$ cat src/rtl/uart_pkg.sv
// Shared types, tick constants and small helper functions for the UART receive path.
package uart_pkg;

  typedef enum logic [2:0] {
    IDLE   = 3'd0,
    START  = 3'd1,
    DATA   = 3'd2,
    PARITY = 3'd3,
    STOP   = 3'd4
  } rx_state_t;

  localparam logic [3:0] SMP_PER_BIT      = 4'd9;
  localparam logic [3:0] VOTE_T0          = 4'd4;
  localparam logic [3:0] VOTE_T1          = 4'd5;
  localparam logic [3:0] VOTE_T2          = 4'd6;
  localparam logic [3:0] STOP_DECIDE_TICK = 4'd6;

  function automatic logic maj3(input logic a, input logic b, input logic c);
    return (a & b) | (a & c) | (b & c);
  endfunction

  function automatic logic parity8(input logic [7:0] d);
    return ^d;
  endfunction

endpackage

$ cat src/rtl/uart_rx_ctrl_if.sv
// Received-byte interface between the UART receive controller and the UART top level.
interface uart_rx_ctrl_if #(
  parameter int DATA_BITS = 8
);
  logic [DATA_BITS-1:0] rx_data;
  logic                 rx_valid;
  logic                 frame_err;
  logic                 parity_err;
  logic                 busy;

  modport master (output rx_data, output rx_valid, output frame_err, output parity_err, output busy);
  modport slave  (input  rx_data, input  rx_valid, input  frame_err, input  parity_err, input  busy);
endinterface

$ cat src/rtl/rx_clk.sv
// Oversampling tick generator: while enabled, emits one sample_clk pulse per 1/9 bit period.
module rx_clk
  import uart_pkg::*;
#(
  parameter int CLK_FREQUENCE = 50_000_000,
  parameter int BAUD_RATE     = 9600
) (
  input  logic clk,
  input  logic rst_n,
  input  logic rx_start,
  input  logic rx_done,
  output logic sample_clk
);

  localparam int DIV = CLK_FREQUENCE / (BAUD_RATE * int'(SMP_PER_BIT));
  localparam int CW  = (DIV > 1) ? $clog2(DIV) : 1;

  logic          r_en;
  logic [CW-1:0] r_cnt;
  logic          r_tick;

  // Divider restarts on rx_start so the first tick lands one full tick period after the edge.
  always_ff @(posedge clk or negedge rst_n) begin
    if (!rst_n) begin
      r_en   <= 1'b0;
      r_cnt  <= '0;
      r_tick <= 1'b0;
    end else begin
      r_tick <= 1'b0;
      if (rx_start) begin
        r_en  <= 1'b1;
        r_cnt <= '0;
      end else if (rx_done) begin
        r_en  <= 1'b0;
        r_cnt <= '0;
      end else if (r_en) begin
        if (r_cnt == CW'(DIV - 1)) begin
          r_cnt  <= '0;
          r_tick <= 1'b1;
        end else begin
          r_cnt <= r_cnt + CW'(1);
        end
      end else begin
        r_cnt <= '0;
      end
    end
  end

  assign sample_clk = r_tick;

endmodule

$ cat src/rtl/uart_rx_ctrl.sv
// UART receive controller: start-edge detect, 3-of-9 majority vote, LSB-first shift, stop check.
// Parity checking is built only when UART_RX_PARITY_EN is defined.
module uart_rx_ctrl
  import uart_pkg::*;
#(
  parameter int CLK_FREQUENCE = 50_000_000,
  parameter int BAUD_RATE     = 9600,
  parameter int DATA_BITS     = 8
`ifdef UART_RX_PARITY_EN
  ,
  parameter bit PARITY_ODD    = 1'b0
`endif
) (
  input  logic           clk,
  input  logic           rst_n,
  input  logic           rx,
  uart_rx_ctrl_if.master rx_if
);

  logic                 r_sync1;
  logic                 r_rx_s;
  logic                 r_rx_d;
  rx_state_t            r_state;
  logic [3:0]           r_tick_cnt;
  logic [2:0]           r_bit_cnt;
  logic [2:0]           r_smp;
  logic [DATA_BITS-1:0] r_shift;
  logic                 r_rx_start;
  logic                 r_rx_done;
  logic [DATA_BITS-1:0] r_rx_data;
  logic                 r_rx_valid;
  logic                 r_frame_err;
  logic                 r_busy;
`ifdef UART_RX_PARITY_EN
  logic                 r_par_bit;
  logic                 r_parity_err;
`endif

  logic       w_fall;
  logic       w_tick;
  logic [3:0] w_tick_num;
  logic       w_bit_end;
  logic       w_bit_vote;
  logic       w_stop_vote;

  // Two-flop synchronizer plus one delay stage for falling-edge detection.
  always_ff @(posedge clk or negedge rst_n) begin
    if (!rst_n) begin
      r_sync1 <= 1'b1;
      r_rx_s  <= 1'b1;
      r_rx_d  <= 1'b1;
    end else begin
      r_sync1 <= rx;
      r_rx_s  <= r_sync1;
      r_rx_d  <= r_rx_s;
    end
  end

  assign w_fall      = r_rx_d & ~r_rx_s;
  assign w_tick_num  = r_tick_cnt + 4'd1;
  assign w_bit_end   = w_tick && (w_tick_num == SMP_PER_BIT);
  assign w_bit_vote  = maj3(r_smp[0], r_smp[1], r_smp[2]);
  // The stop decision happens on tick 6 itself, so the third sample is the live line.
  assign w_stop_vote = maj3(r_smp[0], r_smp[1], r_rx_s);

  rx_clk #(
    .CLK_FREQUENCE(CLK_FREQUENCE),
    .BAUD_RATE    (BAUD_RATE)
  ) u_rx_clk (
    .clk       (clk),
    .rst_n     (rst_n),
    .rx_start  (r_rx_start),
    .rx_done   (r_rx_done),
    .sample_clk(w_tick)
  );

  // Receive FSM with tick counting, voting samples and registered outputs.
  always_ff @(posedge clk or negedge rst_n) begin
    if (!rst_n) begin
      r_state     <= IDLE;
      r_tick_cnt  <= 4'd0;
      r_bit_cnt   <= 3'd0;
      r_smp       <= 3'b000;
      r_shift     <= '0;
      r_rx_start  <= 1'b0;
      r_rx_done   <= 1'b0;
      r_rx_data   <= '0;
      r_rx_valid  <= 1'b0;
      r_frame_err <= 1'b0;
      r_busy      <= 1'b0;
`ifdef UART_RX_PARITY_EN
      r_par_bit    <= 1'b0;
      r_parity_err <= 1'b0;
`endif
    end else begin
      r_rx_start  <= 1'b0;
      r_rx_done   <= 1'b0;
      r_rx_valid  <= 1'b0;
      r_frame_err <= 1'b0;
`ifdef UART_RX_PARITY_EN
      r_parity_err <= 1'b0;
`endif
      if (w_tick && (r_state != IDLE)) begin
        r_tick_cnt <= (w_tick_num == SMP_PER_BIT) ? 4'd0 : w_tick_num;
        if (w_tick_num == VOTE_T0) r_smp[0] <= r_rx_s;
        if (w_tick_num == VOTE_T1) r_smp[1] <= r_rx_s;
        if (w_tick_num == VOTE_T2) r_smp[2] <= r_rx_s;
      end
      case (r_state)
        IDLE: begin
          if (w_fall) begin
            r_rx_start <= 1'b1;
            r_tick_cnt <= 4'd0;
            r_busy     <= 1'b1;
            r_state    <= START;
          end
        end
        START: begin
          if (w_bit_end) begin
            if (w_bit_vote) begin
              r_rx_done <= 1'b1;
              r_busy    <= 1'b0;
              r_state   <= IDLE;
            end else begin
              r_bit_cnt <= 3'd0;
              r_state   <= DATA;
            end
          end
        end
        DATA: begin
          if (w_bit_end) begin
            r_shift   <= {w_bit_vote, r_shift[DATA_BITS-1:1]};
            r_bit_cnt <= r_bit_cnt + 3'd1;
            if (r_bit_cnt == 3'(DATA_BITS - 1)) begin
`ifdef UART_RX_PARITY_EN
              r_state <= PARITY;
`else
              r_state <= STOP;
`endif
            end
          end
        end
`ifdef UART_RX_PARITY_EN
        PARITY: begin
          if (w_bit_end) begin
            r_par_bit <= w_bit_vote;
            r_state   <= STOP;
          end
        end
`endif
        STOP: begin
          if (w_tick && (w_tick_num == STOP_DECIDE_TICK)) begin
            if (w_stop_vote) begin
              r_rx_data  <= r_shift;
              r_rx_valid <= 1'b1;
            end else begin
              r_frame_err <= 1'b1;
            end
`ifdef UART_RX_PARITY_EN
            r_parity_err <= ((parity8(8'(r_shift)) ^ r_par_bit) != PARITY_ODD);
`endif
            r_rx_done <= 1'b1;
            r_busy    <= 1'b0;
            r_state   <= IDLE;
          end
        end
        default: begin
          r_busy  <= 1'b0;
          r_state <= IDLE;
        end
      endcase
    end
  end

  assign rx_if.rx_data   = r_rx_data;
  assign rx_if.rx_valid  = r_rx_valid;
  assign rx_if.frame_err = r_frame_err;
  assign rx_if.busy      = r_busy;
`ifdef UART_RX_PARITY_EN
  assign rx_if.parity_err = r_parity_err;
`else
  assign rx_if.parity_err = 1'b0;
`endif

endmodule
$ cat src/flat_wrapper.sv
// flat-port wrapper written by rule: the top's interface ports become plain ports
module uart_rx_ctrl_flat import uart_pkg::*;
#(
  parameter int CLK_FREQUENCE = 50_000_000,
  parameter int BAUD_RATE     = 9600,
  parameter int DATA_BITS     = 8

)
  (clk, rst_n, rx, rx_if_rx_data, rx_if_rx_valid, rx_if_frame_err, rx_if_parity_err, rx_if_busy);
  uart_rx_ctrl_if #(.DATA_BITS(DATA_BITS)) rx_if_i ();
  input  logic clk;
  input  logic rst_n;
  input  logic rx;
  output wire logic [$bits(rx_if_i.rx_data)-1:0] rx_if_rx_data;
  output wire logic [$bits(rx_if_i.rx_valid)-1:0] rx_if_rx_valid;
  output wire logic [$bits(rx_if_i.frame_err)-1:0] rx_if_frame_err;
  output wire logic [$bits(rx_if_i.parity_err)-1:0] rx_if_parity_err;
  output wire logic [$bits(rx_if_i.busy)-1:0] rx_if_busy;
  assign rx_if_rx_data = rx_if_i.rx_data;
  assign rx_if_rx_valid = rx_if_i.rx_valid;
  assign rx_if_frame_err = rx_if_i.frame_err;
  assign rx_if_parity_err = rx_if_i.parity_err;
  assign rx_if_busy = rx_if_i.busy;
  uart_rx_ctrl #(.CLK_FREQUENCE(CLK_FREQUENCE), .BAUD_RATE(BAUD_RATE), .DATA_BITS(DATA_BITS)) u_core (.clk(clk), .rst_n(rst_n), .rx(rx), .rx_if(rx_if_i));
endmodule
$ cat config.mk
export PLATFORM = asap7
export DESIGN_NAME = uart_rx_ctrl_flat
export DESIGN_NICKNAME = d
export VERILOG_FILES = /design/src/rtl/uart_pkg.sv /design/src/rtl/uart_rx_ctrl_if.sv /design/src/rtl/rx_clk.sv /design/src/rtl/uart_rx_ctrl.sv /design/src/flat_wrapper.sv
export SDC_FILE = /design/constraint.sdc
export NUM_CORES = 1
export LEC_CHECK = 0
export BUFFER_PORTS_ARGS = -buffer_cell BUFx4_ASAP7_75t_R
export CAP_MARGIN = 20
export CORE_MARGIN = 2
export CORE_UTILIZATION = 65
export CORNER = BC
export CTS_BUF_LIST = BUFx2_ASAP7_75t_R
export DETAILED_ROUTE_END_ITERATION = 12
export PLACE_DENSITY = 0.89
export SYNTH_ARGS = -nofsm -noshare
export SYNTH_HDL_FRONTEND = slang
export SYNTH_SLANG_ARGS = --single-unit
$ cat constraint.sdc
# times in ps, capacitances in fF
create_clock -name clk -period 610 [get_ports clk]
set_clock_uncertainty 15 [all_clocks]
set_input_delay 61 -clock clk [delete_from_list [all_inputs] [get_ports clk]]
set_output_delay 61 -clock clk [all_outputs]
set_load 5 [all_outputs]
$ cat asap7_excerpts/config.mk
# From asap7/config.mk (excerpt)
# A value set with ?= is a default, which the design's own settings replace.
export DONT_USE_CELLS          = *x1p*_ASAP7* *xp*_ASAP7*
export DONT_USE_CELLS          += SDF* ICG*
export MIN_ROUTING_LAYER       ?= M2
export MIN_CLK_ROUTING_LAYER   ?= M4
export MAX_ROUTING_LAYER       ?= M7
$ cat asap7_excerpts/tech.lef
# From asap7/lef/asap7_tech_1x_201209.lef (excerpt)
LAYER M1
  TYPE ROUTING ;
  DIRECTION VERTICAL ;
  PITCH 0.036 ;
  WIDTH 0.018 ;
END M1
LAYER M2
  TYPE ROUTING ;
  DIRECTION HORIZONTAL ;
  WIDTH 0.018 ;
  PITCH 0.045 0.036 ;
END M2
LAYER M3
  TYPE ROUTING ;
  DIRECTION VERTICAL ;
  PITCH 0.036 ;
  WIDTH 0.018 ;
END M3
LAYER M4
  TYPE ROUTING ;
  DIRECTION HORIZONTAL ;
  PITCH 0.048 ;
  WIDTH 0.024 ;
END M4
LAYER M5
  TYPE ROUTING ;
  DIRECTION VERTICAL ;
  PITCH 0.048 ;
  WIDTH 0.024 ;
END M5
LAYER M6
  TYPE ROUTING ;
  DIRECTION HORIZONTAL ;
  PITCH 0.064 ;
  WIDTH 0.032 ;
END M6
LAYER M7
  TYPE ROUTING ;
  DIRECTION VERTICAL ;
  PITCH 0.064 ;
  WIDTH 0.032 ;
  TYPE ROUTING ;
  DIRECTION VERTICAL ;
END M7
# From asap7/lef/asap7sc7p5t_28_R_1x_220121a.lef (excerpt)
SITE asap7sc7p5t
  CLASS CORE ;
  SIZE 0.054 BY 0.270 ;
END asap7sc7p5t
$ cat asap7_excerpts/setRC.tcl
# From asap7/setRC.tcl (excerpt)
# Resistance in kohm and capacitance in fF, per um of wire. Final timing uses extracted values instead.
set_layer_rc -layer M2 -resistance 4.62311E-02 -capacitance 1.84542E-01
set_layer_rc -layer M3 -resistance 3.63251E-02 -capacitance 1.53955E-01
set_layer_rc -layer M4 -resistance 2.03083E-02 -capacitance 1.89434E-01
set_layer_rc -layer M5 -resistance 1.93005E-02 -capacitance 1.71593E-01
set_layer_rc -layer M6 -resistance 1.18619E-02 -capacitance 1.76146E-01
set_layer_rc -layer M7 -resistance 1.25311E-02 -capacitance 1.47030E-01
set_wire_rc -signal -resistance 3.23151E-02 -capacitance 1.73323E-01
set_wire_rc -clock -resistance 5.13971E-02 -capacitance 1.44549E-01
$ cat asap7_excerpts/cells.lib
/* An excerpt, not the whole library; the values are those that the flow read. It holds, for a
   selection of cell families, the type with the most instances after synthesis of run 1. It also
   covers part of the worst setup path after synthesis of run 1. Delay tables are given for some
   arcs of that path, cut to the rows and columns near its slews and loads. The other tables are
   samples, cut to their first index points. Units and nominal conditions, the same in each file,
   are given once. Other cells, attributes and tables are omitted. */
/* asap7/lib/NLDM/asap7sc7p5t_INVBUF_RVT_FF_nldm_220122.lib.gz */
library (asap7sc7p5t_INVBUF_RVT_FF_nldm_211120) {
  delay_model : table_lookup;
  capacitive_load_unit (1,ff);
  leakage_power_unit : "1pW";
  time_unit : "1ps";
  voltage_unit : "1V";
  nom_temperature : 0;
  nom_voltage : 0.77;
  operating_conditions (PVT_0P77V_0C) {
    process : 1;
    temperature : 0;
    voltage : 0.77;
  }
  cell (INVx1_ASAP7_75t_R) {
    area : 0.04374;
    leakage_power () {
      value : 32.6162;
    }
    pin (Y) {
      direction : output;
      function : "!A";
    }
    pin (A) {
      direction : input;
      capacitance : 0.683716;
      rise_capacitance : 0.683678;
      fall_capacitance : 0.683716;
    }
  }
}
/* asap7/lib/NLDM/asap7sc7p5t_SIMPLE_RVT_FF_nldm_211120.lib.gz */
library (asap7sc7p5t_SIMPLE_RVT_FF_nldm_250407) {
  lu_table_template (delay_template_7x7) {
    variable_1 : input_net_transition;
    variable_2 : total_output_net_capacitance;
  }
  cell (AND2x4_ASAP7_75t_R) {
    area : 0.1458;
    pin (Y) {
      direction : output;
      function : "(A * B)";
      timing () {
        related_pin : "B";
        timing_sense : positive_unate;
        timing_type : combinational;
        cell_rise (delay_template_7x7) {
          index_1 ("10, 20");
          index_2 ("2.88, 5.76, 11.52");
          values ( \
            "15.5063, 17.9984, 22.314", \
            "18.0845, 20.5913, 24.9055" \
          );
        }
      }
    }
    pin (A) {
      direction : input;
      capacitance : 1.12829;
      rise_capacitance : 1.12829;
      fall_capacitance : 1.10568;
    }
    pin (B) {
      direction : input;
      capacitance : 1.0873;
      rise_capacitance : 1.08537;
      fall_capacitance : 1.0873;
    }
  }
  cell (AND3x1_ASAP7_75t_R) {
    area : 0.08748;
    cell_leakage_power : 64.4823;
    leakage_power () {
      value : 64.4823;
    }
    pin (Y) {
      direction : output;
      function : "(A * B * C)";
    }
    pin (A) {
      direction : input;
      capacitance : 0.653322;
      rise_capacitance : 0.652422;
      fall_capacitance : 0.653322;
    }
    pin (B) {
      direction : input;
      capacitance : 0.612447;
      rise_capacitance : 0.612447;
      fall_capacitance : 0.601276;
    }
    pin (C) {
      direction : input;
      capacitance : 0.645417;
      rise_capacitance : 0.645417;
      fall_capacitance : 0.633478;
    }
  }
  cell (OR4x1_ASAP7_75t_R) {
    area : 0.10206;
    pin (Y) {
      direction : output;
      function : "(A) + (B) + (C) + (D)";
      timing () {
        related_pin : "D";
        timing_sense : positive_unate;
        timing_type : combinational;
        cell_fall (delay_template_7x7) {
          index_1 ("10, 20, 40, 80");
          index_2 ("2.88, 5.76");
          values ( \
            "33.85, 41.7729", \
            "35.3639, 43.2724", \
            "37.8695, 45.8455", \
            "41.473, 49.6212" \
          );
        }
      }
    }
    pin (A) {
      direction : input;
      capacitance : 0.65693;
      rise_capacitance : 0.65693;
      fall_capacitance : 0.65538;
    }
    pin (B) {
      direction : input;
      capacitance : 0.613645;
      rise_capacitance : 0.602144;
      fall_capacitance : 0.613645;
    }
    pin (C) {
      direction : input;
      capacitance : 0.612334;
      rise_capacitance : 0.599666;
      fall_capacitance : 0.612334;
    }
    pin (D) {
      direction : input;
      capacitance : 0.630443;
      rise_capacitance : 0.61667;
      fall_capacitance : 0.630443;
    }
  }
  cell (XNOR2x1_ASAP7_75t_R) {
    area : 0.17496;
    pin (Y) {
      direction : output;
      function : "(A * B) + (!A * !B)";
      timing () {
        related_pin : "B";
        timing_sense : non_unate;
        timing_type : combinational;
        cell_rise (delay_template_7x7) {
          index_1 ("10, 20");
          index_2 ("0.72, 1.44");
          values ( \
            "8.69749, 10.626", \
            "10.4827, 12.7339" \
          );
        }
      }
    }
    pin (A) {
      direction : input;
      capacitance : 1.68122;
      rise_capacitance : 1.63658;
      fall_capacitance : 1.68122;
    }
    pin (B) {
      direction : input;
      capacitance : 1.69924;
      rise_capacitance : 1.68495;
      fall_capacitance : 1.69924;
    }
  }
}
/* asap7/lib/NLDM/asap7sc7p5t_SEQ_RVT_FF_nldm_220123.lib */
library (asap7sc7p5t_SEQ_RVT_FF_nldm_220123) {
  lu_table_template (delay_template_7x7) {
    variable_1 : input_net_transition;
    variable_2 : total_output_net_capacitance;
  }
  power_lut_template (passive_power_template_7x1) {
    variable_1 : input_transition_time;
  }
  cell (DFFASRHQNx1_ASAP7_75t_R) {
    area : 0.37908;
    leakage_power () {
      value : 190.671;
    }
    pin (QN) {
      direction : output;
      function : "IQN";
      timing () {
        related_pin : "CLK";
        timing_sense : non_unate;
        timing_type : rising_edge;
        cell_fall (delay_template_7x7) {
          index_1 ("5, 10");
          index_2 ("1.44, 2.88, 5.76");
          values ( \
            "40.4407, 46.7566, 56.3899", \
            "41.9779, 48.2945, 57.9249" \
          );
        }
      }
    }
    pin (CLK) {
      direction : input;
      capacitance : 0.503152;
      rise_capacitance : 0.503152;
      fall_capacitance : 0.502958;
      internal_power () {
        when : "(!D * !RESETN * !SETN * !QN)";
        rise_power (passive_power_template_7x1) {
          index_1 ("5, 10, 20");
          values ( \
            "0.3345, 0.32966, 0.324972" \
          );
        }
      }
    }
    pin (D) {
      direction : input;
      capacitance : 0.623429;
      rise_capacitance : 0.623429;
      fall_capacitance : 0.620511;
    }
    pin (RESETN) {
      direction : input;
      capacitance : 0.802909;
      rise_capacitance : 0.802909;
      fall_capacitance : 0.800303;
    }
    pin (SETN) {
      direction : input;
      capacitance : 1.16446;
      rise_capacitance : 1.16211;
      fall_capacitance : 1.16446;
    }
    ff (IQN,IQNN) {
      clear : "!SETN";
      clocked_on : "CLK";
      next_state : "!D";
      preset : "!RESETN";
    }
  }
}
# Word-level counts from Yosys, hierarchy flattened
# Cells that the tools add are included.
[word_totals]
reg_bits = 49
output_inout_bits = 12
word_cells = 107
[op_classes]
eq_ne = 16
n_reduce_logical = 15
n_mux = 42
n_addsub = 3
bitwise = 12
[ops]
columns = ["op", "n"]
rows = [
  ["$mux 10", 4],
  ["$mux 3", 8],
  ["$mux 1", 21],
  ["$mux 4", 4],
  ["$eq 4x3->1 const B", 3],
  ["$ne 2x1->1 const B", 6],
  ["$pmux 3 s4", 1],
  ["$add 10x1->10 const B", 1],
  ["$eq 10x10->1 const B", 1],
  ["$reduce_and 5->1", 2],
  ["$reduce_and 2->1", 4],
  ["$and 1x1->1", 6],
  ["$eq 3x3->1 const B", 2],
  ["$pmux 3 s2", 1],
  ["$add 4x1->4 const B", 1],
  ["$eq 4x4->1 const B", 1],
  ["$or 1x1->1", 4],
  ["$pmux 1 s4", 1],
  ["$reduce_and 4->1", 1],
  ["$reduce_bool 2->1", 2],
  ["$add 3x1->3 const B", 1],
  ["$eq 3x1->1 const B", 1],
  ["$eq 3x2->1 const B", 1],
  ["$logic_and 1x1->1", 3],
  ["other kinds (7)", 8],
]

# Logic depth before layout (Yosys ltp)
# Gate-level depths: netlist of run 1.
[depth]
word_depth = 6
mapped_depth = 8
ltp_nobuf = 5

# By module
# Synthesis of run 1 repeated with hierarchy kept, for this count alone.
[unflattened]
cells_unflattened = 225
area_unflattened_um2 = 35.065
[modules_own_cells]
columns = ["mod", "instances", "cells_each", "seq_area_each_um2", "area_each_um2"]
rows = [
  ["uart_rx_ctrl", 1, 173, 14.026, 26.652],
  ["rx_clk", 1, 52, 4.549, 8.413],
]

# Worst setup path before layout of run 1
# No wires, ideal clock.
[synth_path]
path_kind = "reg-to-reg"
startpoint = "register u_core.u_rx_clk.r_cnt[0]"
endpoint = "register u_core.u_rx_clk.r_cnt[9]"
path_stages_with_launch = 6
setup_time_ps = 14.6
synth_period_minus_slack_ps = 209.1
required_ps = 580.4
setup_slack_ps = 400.9
arrival_ps = 179.6
path_cell_list = "DFFASRHQNx1 OR4x1 OR4x1 OR3x1 XNOR2x1 AND2x4"
[synth_via]
elab_chain_len = 5
[synth_rtl]
columns = ["item", "line_no", "source"]
rows = [
  ["start: declaration", "rx_clk.sv:19", "logic [CW-1:0] r_cnt;"],
  ["start signal: assignment", "rx_clk.sv:41", "r_cnt <= r_cnt + CW'(1);"],
  ["$add 10x1->10 or $eq 10x10->1 (tied branches)", "rx_clk.sv:41, rx_clk.sv:37", ""],
  ["$mux 10 (*)", "rx_clk.sv:37", "if (r_cnt == CW'(DIV - 1)) begin"],
  ["$mux 10 (*)", "rx_clk.sv:36", "end else if (r_en) begin"],
  ["$mux 10 (*)", "rx_clk.sv:33", "end else if (rx_done) begin"],
  ["$mux 10 (*)", "rx_clk.sv:30", "if (rx_start) begin"],
]
# Mark *: on every way between the ends. The rest lies on a longest branch, timed or not.
# A chain may end at the register's enable or synchronous reset.

# Worst setup path after layout of run 1
[layout_path]
startpoint = "register u_core.r_tick_cnt[2]"
endpoint = "register u_core.r_rx_data[7] (netlist: u_core.rx_if.rx_data[7])"
[layout_via]
elab_chain_len = 4
[layout_rtl]
columns = ["item", "line_no", "source"]
rows = [
  ["start: declaration", "uart_rx_ctrl.sv:24", "logic [3:0] r_tick_cnt;"],
  ["start signal: assignment", "uart_rx_ctrl.sv:104", "r_tick_cnt <= (w_tick_num == SMP_PER_BIT) ? 4'd0 : w_tick_num;"],
  ["$add 4x1->4", "uart_rx_ctrl.sv:60", "assign w_tick_num = r_tick_cnt + 4'd1;"],
  ["$eq 4x3->1", "uart_rx_ctrl.sv:152", "if (w_tick && (w_tick_num == STOP_DECIDE_TICK)) begin"],
  ["$logic_and 1x1->1", "uart_rx_ctrl.sv:152", ""],
  ["$reduce_and 3->1 (no source line)", "n/a", ""],
  ["end signal: assignment", "uart_rx_ctrl.sv:154", "r_rx_data <= r_shift;"],
  ["end: declaration", "uart_rx_ctrl.sv:30", "logic [DATA_BITS-1:0] r_rx_data;"],
]
# No other way between the ends.

# Cells and area after synthesis of run 1, for the excerpt's cell types
[synth_cell_usage]
columns = ["cell_type", "n", "total_area_um2"]
rows = [
  ["DFFASRHQNx1", 49, 18.575],
  ["INVx1", 31, 1.356],
  ["AND3x1", 21, 1.837],
  ["OR4x1", 3, 0.306],
  ["XNOR2x1", 1, 0.175],
  ["AND2x4", 1, 0.146],
  ["types not in the excerpt (22)", 125, 12.451],
  ["all cells", 231, 34.846],
]

# Slew, load and delay along the worst setup path after synthesis of run 1
# No wires, ideal clock.
[synth_path_start]
path_kind = "reg-to-reg"
launch_clock_arrival_ps = 0.0
[synth_arcs]
columns = ["cell_type", "arc", "edges", "input_transition_ps", "load_cap_fF", "cell_delay_ps", "out_arrival_ps"]
rows = [
  ["DFFASRHQNx1", "CLK to QN", "rise to fall", 0.0, 4.62, 51.0, 51.0],
  ["OR4x1", "B to Y", "fall to fall", 35.1, 3.53, 39.2, 90.3],
  ["OR4x1", "D to Y", "fall to fall", 24.2, 2.93, 36.0, 126.3],
  ["OR3x1", "C to Y", "fall to fall", 21.2, 2.30, 27.6, 153.9],
  ["XNOR2x1", "B to Y", "fall to rise", 16.5, 1.09, 10.9, 164.8],
  ["AND2x4", "B to Y", "rise to rise", 14.6, 0.62, 14.7, 179.6],
]
[synth_path_end]
arrival_ps = 179.6
required_ps = 580.4
setup_slack_ps = 400.9

==> results.json, run 1 <==
{
  "yosysTopAreaCellShare_pct": 53.3,
  "yosysWarnings": 1,
  "diodes": 0,
  "yosysTopAreaCell": "DFFASRHQNx1",
  "report.final.slew_viol_count": 0,
  "ys_ff_latch": 49,
  "dpl.hpwl_um": 396,
  "setup_viol": 0,
  "routed.top_layer": "M5",
  "critical_path.max_stage_delay_ps": 66,
  "drv_cap": 0,
  "yosys.area_share.simple_pct": 22.8,
  "whs_ps": 4.92,
  "clock_sinks": 49,
  "hold_viol": 0,
  "relSlewSlack_pct": 67.4,
  "synth-xor-area-share_pct": 2.34,
  "cp.depth": 4,
  "firstDrtPassIters": 4,
  "fillers": 251,
  "clockBufferDepth": 2,
  "cts_tree": "done",
  "cp_slowest_cell": "DFFASRHQNx1",
  "fin_setup_tns_ps": 0,
  "crit_fanout": 17,
  "wl_um": 513,
  "die_y_um": 11.3,
  "cp_num_buf_inv": 1,
  "ant_nets": 0,
  "synth_comb_area_leader": "simple AND/OR/NAND/NOR gates",
  "avgSynthCellArea_sq_um": 0.151,
  "viasPerCell": 6.29,
  "grt_pass1_vias": 1847,
  "crit_type": "register to register",
  "clkTransAtPathRegs_ps": 32,
  "drt-initial-drc-count": 103,
  "numCtsBuffers": 5,
  "ys.flop_type": "DFFASRHQNx1",
  "synth_area_sq_um": 34.8,
  "clock_latency_ps": 42,
  "r2r-start": "u_core.r_tick_cnt[2]",
  "status": "finished clean",
  "io_buffers": 13,
  "power_mw": 0.265,
  "grt_pass1_wl_um": 847,
  "ctsResizeCount": 0,
  "ios": 15,
  "cp-end-kind": "register",
  "m3_length_um": 259,
  "overflow": 0,
  "synthArstFlopShare_pct": 100,
  "drc": 0,
  "holdPathStages": 1,
  "worstPathRequired_ps": 624,
  "synthTopCellsByCount": "49 x DFFASRHQNx1, 31 x INVx1, 21 x AND3x1, 21 x NAND2x1, 17 x OA21x2",
  "gp_congestion": 0.555,
  "synthTopCellsByArea": "DFFASRHQNx1 53%, AND3x1 5.3%, NAND2x1 5.3%, OA21x2 5.0%, INVx1 3.9%",
  "vdd_ir_drop_max_v": 0.00152,
  "final_cell_area_sq_um": 39.5,
  "num_rows": 26,
  "fin_nets": 293,
  "hold_buffers": 0,
  "hold_path.class": "input pin to register",
  "initial_core_util_pct": 68.6,
  "clock-root-buffer": "BUFx2",
  "critical-path-top-delay-family": "simple AND/OR/NAND/NOR gates",
  "chipWidth_um": 11.3,
  "wl_m2_um": 193,
  "synth_fa_ha_area_share_pct": 0.753,
  "cp-startpoint": "u_core.r_tick_cnt[2]",
  "finalCriticalPeriod_ps": 240,
  "postCtsSetupBuffers": 0,
  "area_growth_syn_to_layout_pct": 13.4,
  "drive_gt1_share_pct": 22.3,
  "clock.fmax_ghz": 4.17,
  "max_slew.worst_pin.slew_ps": 104,
  "path_cells": "INVx1 > AND5x1 > AND4x1 > OA21x2",
  "rsz0062_at_grt": "no",
  "synth-compound-area-share_pct": 14.2,
  "grt_max_degree": 50,
  "grt_usage_pct": 5.12,
  "crit_arrival_ps": 254,
  "wl_m4_um": 50,
  "core_area_sq_um": 50.8,
  "post_dp_cell_area_sq_um": 38.9,
  "syn_inst": 231,
  "p_leak_nw": 18.6,
  "synthMostInstantiatedCell": "DFFASRHQNx1",
  "startpoint_type": "register",
  "hold_path_startpoint": "rx",
  "dieArea_sq_um": 128,
  "ys_seq_area_share_pct": 53.3,
  "period_share_pct": 39.3,
  "htree_num_levels": 2,
  "synth.distinct_cells": 28,
  "p_per_area_nw_per_um2": 6700,
  "reg2regPathDepth": 4,
  "vias": 2159,
  "wire_per_inst_um": 1.50
}
[kinds of logic (layout without fill, tap and decap cells)]
family / after synthesis / count (layout)
fa+ha+maj: 2 / 2
xor+xnor: 5 / 5
buf+inv: 40 / 52
flops: 49 / 49
compound gates: 46 / 46
simple gates: 87 / 87
other cells: 2 / 50
[flip-flops by register name (all words and copies together), names as in the netlist, 3 cells and up]
register and cells:
u_core.r_tick_cnt 4, u_core.r_state 3, u_core.rx_if.rx_data 8, u_core.r_shift 8, u_core.r_bit_cnt 3, u_core.r_smp 3
u_core.u_rx_clk.r_cnt 10
[through the flow]
stage	worst slack, ps	cells	util [%]
floorplan	401	279	-
global placement	380	335	76.6
detailed placement	376	335	76.6
CTS	371	343	77.8
global route	362	343	77.8
finish	370	343	77.8
[layout make-up]
cell class              count  area [sq um]  area share [%]
inverters                  31          1.36            3.43
multi-input cells         140          14.0            35.3
well taps                  52          1.52            3.84
repair buffers             13          1.33            3.36
flip-flops and latches     49          18.6            47.0
clock buffers               6         0.437            1.11
clock inverters             2         0.175           0.443
tie cells                  50          2.19            5.53
[cells in the final DEF (no fill, tap or decap), types with 4 or more instances in the layout]
cell type	netlist	layout
INVx1	31	31
AOI21x1	10	10
AND2x2	11	11
BUFx4	0	13
AND5x1	4	4
TIEHIx1	1	49
BUFx2	6	6
OR3x1	10	10
NAND2x1	21	21
OR2x2	5	5
AND3x1	21	21
DFFASRHQNx1	49	49
NOR2x1	6	6
AO21x1	8	8
OAI21x1	5	5
OA211x2	4	4
OA21x2	17	17
[power breakdown]
part           total [mW]  internal [mW]  leakage (nW)  switching (mW)
sequential          0.114         0.0947          5.07          0.0191
combinational      0.0961         0.0467          13.2          0.0494
clock              0.0548         0.0156         0.391          0.0392
total               0.265          0.157          18.6           0.108
[path summary, 6_finish.rpt]
path	slack, ps	to
max	370	u_core.rx_if.rx_data[7]
min	5	u_core.r_sync1
max reg2reg	370	u_core.rx_if.rx_data[7]
min reg2reg	19	u_core.r_rx_s
max in group asynchronous	519	u_core.r_rx_s
min in group asynchronous	12	u_core.rx_if.rx_data[5]
[per-layer routing]
| metal | global-route usage [%] | vias up |
|---|---|---|
| M1 | - | 832 |
| M7 | 0 | - |
| M5 | 1.34 | 0 |
| M4 | 1.69 | 14 |
| M6 | 0 | 0 |
| M2 | 11.7 | 1192 |
| M3 | 10.2 | 121 |
[worst register-to-register path, stage by stage, from the launching register on]
cell         delay (ps)
DFFASRHQNx1          66
INVx1                16
AND5x1               33
AND4x1               65
OA21x2               32
Power figures use the tool's default switching activity.
==> inputs of run 2 (changes only) <==
--- a/config.mk
+++ b/config.mk
@@ -8,11 +8,11 @@
 export BUFFER_PORTS_ARGS = -buffer_cell BUFx4_ASAP7_75t_R
 export CAP_MARGIN = 20
 export CORE_MARGIN = 2
-export CORE_UTILIZATION = 65
+export CORE_UTILIZATION = 62
 export CORNER = BC
 export CTS_BUF_LIST = BUFx2_ASAP7_75t_R
 export DETAILED_ROUTE_END_ITERATION = 12
-export PLACE_DENSITY = 0.89
+export PLACE_DENSITY = 0.86
 export SYNTH_ARGS = -nofsm -noshare
 export SYNTH_HDL_FRONTEND = slang
 export SYNTH_SLANG_ARGS = --single-unit
==> constraint.sdc (replaced) <==
# times in ps, capacitances in fF
create_clock -name clk -period 250 [get_ports clk]
set_clock_uncertainty 15 [all_clocks]
set_input_delay 25 -clock clk [delete_from_list [all_inputs] [get_ports clk]]
set_output_delay 25 -clock clk [all_outputs]
set_load 5 [all_outputs]
==> results.json, run 2 (same netlist as run 1, synthesis figures left out) <==
{
  "status": "finished clean",
  "fin_nets": 305,
  "cp-startpoint": "u_core.u_rx_clk.r_cnt[0]",
  "crit_fanout": 6,
  "cp_slowest_cell": "DFFASRHQNx1",
  "drv_cap": 0,
  "dpl.hpwl_um": 392,
  "reg2reg_slack_ps": 30,
  "clock_latency_ps": 41,
  "diodes": 0,
  "vdd_ir_drop_max_v": 0.00441,
  "max_slew.worst_pin.slew_ps": 143,
  "area_growth_syn_to_layout_pct": 16.1,
  "cts_tree": "done",
  "wl_um": 537,
  "drive_gt1_share_pct": 25.4,
  "r2r-start": "u_core.u_rx_clk.r_cnt[0]",
  "regMostFlops": "u_core.u_rx_clk.r_cnt",
  "initial_core_util_pct": 64.6,
  "final_cell_area_sq_um": 40.5,
  "setup_viol": 0,
  "hold_viol": 0,
  "cp-endpoint": "u_core.u_rx_clk.r_cnt[9]",
  "grt_pass1_wl_um": 933,
  "core_area_sq_um": 53.9,
  "numCtsBuffers": 5,
  "clock_sinks": 49,
  "p_leak_nw": 19.3,
  "report.final.slew_viol_count": 0,
  "crit_type": "register to register",
  "post_dp_cell_area_sq_um": 39.3,
  "htree_num_levels": 2,
  "ctsResizeCount": 0,
  "clock-root-buffer": "BUFx2",
  "clkTransAtPathRegs_ps": 31,
  "wire_per_inst_um": 1.50,
  "grt_usage_pct": 5.19,
  "clockBufferDepth": 2,
  "final_cell_mix": "49 x DFFASRHQNx1, 49 x TIEHIx1, 31 x INVx1",
  "dieArea_sq_um": 132,
  "grt_max_degree": 47,
  "largest_reg_flops": 10,
  "rsz0062_at_grt": "no",
  "relSlewSlack_pct": 55.5,
  "clock.fmax_ghz": 4.55,
  "viasPerCell": 6.25,
  "worstReg2RegEnd": "u_core.u_rx_clk.r_cnt[9]",
  "chipWidth_um": 11.5,
  "drc": 0,
  "gp_congestion": 0.557,
  "path_cells": "OR4x1 > OR4x1 > OR3x1 > XNOR2x1 > AND2x4",
  "startpoint_type": "register",
  "drt-initial-drc-count": 81,
  "finalCriticalPeriod_ps": 220,
  "crit_top_cell": "OR4x1",
  "ant_nets": 0,
  "crit_arrival_ps": 233,
  "cp-end-kind": "register",
  "overflow": 0,
  "grt_pass1_vias": 2095,
  "die_y_um": 11.5,
  "io_buffers": 13,
  "hold_path.class": "input pin to register",
  "worstPathRequired_ps": 264,
  "fin_setup_tns_ps": 0,
  "critical_path.max_stage_delay_ps": 60,
  "period_share_pct": 87.9,
  "reg2regPathDepth": 5,
  "num_rows": 27,
  "p_per_area_nw_per_um2": 16000,
  "ios": 15,
  "firstDrtPassIters": 2,
  "vias": 2231
}
==> run 2: changes by cell type in the layout (fill, tap and decap cells not counted), sizes merged <==
cell / delta
BUF: +12
==> run 2: critical path: cells and delay by family (launching register included) <==
kind / cells / cell delay (ps)
xor+xnor: 1 / 11
flops: 1 / 60
simple gates: 4 / 121
==> run 2: timing repair <==
item	4_1_cts	5_1_grt
hold buffers	8	0
setup buffers	0	0
endpoints found under the hold margin	50	0
==> run 2: worst min-delay path by stage <==
stage               startpoint              to  slack, ps  cells after the start
finish                      rx  u_core.r_sync1          7                      4
global route                rx  u_core.r_sync1          5                      4
CTS                         rx  u_core.r_sync1          5                      4
detailed placement          rx  u_core.r_sync1         16                      1
global placement            rx  u_core.r_sync1         16                      1
floorplan                rst_n   u_core.r_rx_d        -16                      0
==> run 2: power breakdown <==
part	switching, mW	leakage (nW)	internal [mW]
Clock	0.0906	0.326	0.0352
Sequential	0.0457	5.07	0.231
Combinational	0.123	13.9	0.120
==> run 2: through the flow <==
| step | std cells | hold WS [ps] | setup WS, ps | power, mW | util, % |
|---|---|---|---|---|---|
| 2_1_floorplan | 279 | -15.8 | 40.9 | 0.496 | - |
| 3_3_place_gp | 341 | 16.3 | 37.1 | 0.518 | 72.9 |
| 3_5_place_dp | 341 | 16.4 | 35.9 | 0.521 | 72.9 |
| 4_1_cts | 357 | 5.35 | 30.4 | 0.644 | 75.0 |
| 5_1_grt | 357 | 4.71 | 24.5 | 0.669 | 75.0 |
| 6_report | 357 | 6.66 | 30.4 | 0.646 | 75.0 |
==> run 2: per-layer routing <==
metal  wire, um  global-route usage (%)  up-vias
M2          206                    11.6     1247
M3          272                    11.0      116
M1            -                       -      857
M6            0                       0        0
M7            0                       0        -
M5            9                    1.16        0
M4           49                    1.48       11
==> run 2: area by class of cell <==
cell class	count	area, sq um
repair buffers	25	2.26
inverters	31	1.36
flip-flops and latches	49	18.6
well taps	54	1.57
fillers	278	13.5
tie cells	50	2.19
multi-input cells	140	14.0
clock inverters	2	0.117
clock buffers	6	0.437
==> inputs of run 3 (changes only) <==
--- a/config.mk
+++ b/config.mk
@@ -8,11 +8,11 @@
 export BUFFER_PORTS_ARGS = -buffer_cell BUFx4_ASAP7_75t_R
 export CAP_MARGIN = 20
 export CORE_MARGIN = 2
-export CORE_UTILIZATION = 62
+export CORE_UTILIZATION = 56
 export CORNER = BC
 export CTS_BUF_LIST = BUFx2_ASAP7_75t_R
 export DETAILED_ROUTE_END_ITERATION = 12
-export PLACE_DENSITY = 0.86
+export PLACE_DENSITY = 0.82
 export SYNTH_ARGS = -nofsm -noshare
 export SYNTH_HDL_FRONTEND = slang
 export SYNTH_SLANG_ARGS = --single-unit
==> constraint.sdc (replaced) <==
# times in ps, capacitances in fF
create_clock -name clk -period 200 [get_ports clk]
set_clock_uncertainty 15 [all_clocks]
set_input_delay 20 -clock clk [delete_from_list [all_inputs] [get_ports clk]]
set_output_delay 20 -clock clk [all_outputs]
set_load 5 [all_outputs]
==> results.json, run 3 (same netlist as run 1, synthesis figures left out) <==
{
  "status": "finished clean",
  "crit_type": "register to register",
  "m4_usage_pct": 1.26,
  "use_m2_pct": 11.1,
  "p_leak_nw": 22.1,
  "diodes": 0,
  "firstDrtPassIters": 4,
  "clock-root-buffer": "BUFx2",
  "clockBufferDepth": 2,
  "relSlewSlack_pct": 49.2,
  "grt_max_degree": 48,
  "hold_viol": 0,
  "num_rows": 28,
  "chipWidth_um": 11.9,
  "hold_path.class": "input pin to async pin",
  "p_per_area_nw_per_um2": 19800,
  "postLayoutCoreUtil_pct": 71.5,
  "initial_core_util_pct": 58.9,
  "drt-initial-drc-count": 100,
  "clock_sinks": 49,
  "finalCriticalPeriod_ps": 198,
  "fin_nets": 323,
  "wire_per_inst_um": 1.46,
  "grt_util_m3_pct": 10.2,
  "dieArea_sq_um": 141,
  "final_cell_mix": "49 x DFFASRHQNx1, 49 x TIEHIx1, 30 x INVx1",
  "startpoint_type": "register",
  "cp-end-kind": "register",
  "overflow": 0,
  "crit_arrival_ps": 212,
  "grt_pass1_vias": 2067,
  "vias": 2270,
  "clock.fmax_ghz": 5.05,
  "clkTransAtPathRegs_ps": 32,
  "whs_ps": 2.98,
  "drc": 0,
  "htree_num_levels": 2,
  "setup_viol": 0,
  "largest_reg_flops": 10,
  "period_share_pct": 99.0,
  "drive_gt1_share_pct": 30.5,
  "setup_ws_ps": 2.02,
  "grt_pass1_wl_um": 914,
  "cts_tree": "done",
  "ant_nets": 0,
  "dpl_worst_slack_ps": 0.0613,
  "vdd_ir_drop_max_v": 0.00586,
  "viasPerCell": 6.02,
  "power_mw": 0.838,
  "grt_usage_pct": 4.94,
  "wl_um": 550,
  "report.final.slew_viol_count": 0,
  "crit_fanout": 4,
  "rsz0062_at_grt": "yes",
  "worstPathRequired_ps": 214,
  "max_slew.worst_pin.slew_ps": 163,
  "numCtsBuffers": 5,
  "fin_setup_tns_ps": 0,
  "gp_congestion": 0.567,
  "dpl.hpwl_um": 407,
  "clock_latency_ps": 42,
  "regMostFlops": "u_core.u_rx_clk.r_cnt",
  "top_usage_layer": "M2",
  "drv_cap": 0,
  "io_buffers": 13,
  "core_area_sq_um": 59.2,
  "die_y_um": 11.9,
  "ios": 15,
  "area_growth_syn_to_layout_pct": 21.5
}
-- run 3: cell types whose count changed in the layout (fill, tap and decap cells not counted) --
cell / previous run / this run
AO32x2: 0 / 1
INVx4: 0 / 1
INVx3: 0 / 1
INVx1: 31 / 30
AO32x1: 1 / 0
BUFx6f: 0 / 3
BUFx3: 4 / 18
AND4x2: 0 / 1
AND4x1: 3 / 2
-- run 3: power by group --
| part | switching [mW] | total, mW | internal, mW |
|---|---|---|---|
| Combinational | 0.176 | 0.349 | 0.173 |
| Sequential | 0.0390 | 0.326 | 0.287 |
| Clock | 0.120 | 0.163 | 0.0425 |
| Total | 0.336 | 0.838 | 0.503 |
-- run 3: worst paths after layout --
path                                       from           endpoint  slack, ps  cells past startpoint
setup / recovery           u_core.r_tick_cnt[0]  u_core.r_state[1]          2                      5
hold / removal                            rst_n      u_core.r_rx_s          3                      5
setup reg to reg           u_core.r_tick_cnt[0]  u_core.r_state[1]          2                      5
hold reg to reg                  u_core.r_sync1      u_core.r_rx_s         17                      1
max in group asynchronous                 rst_n      u_core.r_rx_d         81                      5
min in group clk                             rx     u_core.r_sync1         13                      5
-- run 3: cell type report --
cell class | instances | area (sq um)
sequential | 49 | 18.6
fill | 316 | 16.9
multi-input combinational | 140 | 14.0
timing repair buffer | 43 | 3.99
tie | 50 | 2.19
tap | 56 | 1.63
inverter | 31 | 1.37
clock buffer | 5 | 0.365
clock inverter | 3 | 0.219
-- run 3: layer usage --
layer	vias to the layer above	wire length [um]	part of all wire (%)
M6	0	0	0
M4	14	54	9.8
M2	1251	204	37
M7	-	0	0
M5	0	11	2.0
M1	893	-	-
M3	112	280	51
-- run 3: through the flow --
| step | area (sq um) | cells |
|---|---|---|
| 6_report | 42.3 | 377 |
| 2_1_floorplan | 36.9 | 279 |
| 3_3_place_gp | 40.4 | 353 |
| 3_5_place_dp | 40.4 | 353 |
| 4_1_cts | 41.8 | 371 |
| 5_1_grt | 42.3 | 377 |
-- run 3: repair_timing --
item | 4_1_cts | 5_1_grt
resized for setup | 3 | 1
pin swaps | 0 | 2
cloned | 1 | 0
hold buffers | 9 | 0
endpoints found under the hold margin | 50 | 0
endpoints found under the setup margin | 12 | 20
setup buffers | 0 | 6
-- run 3: worst max-delay path: stages (launching register included) --
cell and delay, ps:
DFFASRHQNx1 57, OR2x2 23, OR5x1 31, AO32x2 31, NAND2x1 10, OA21x2 18
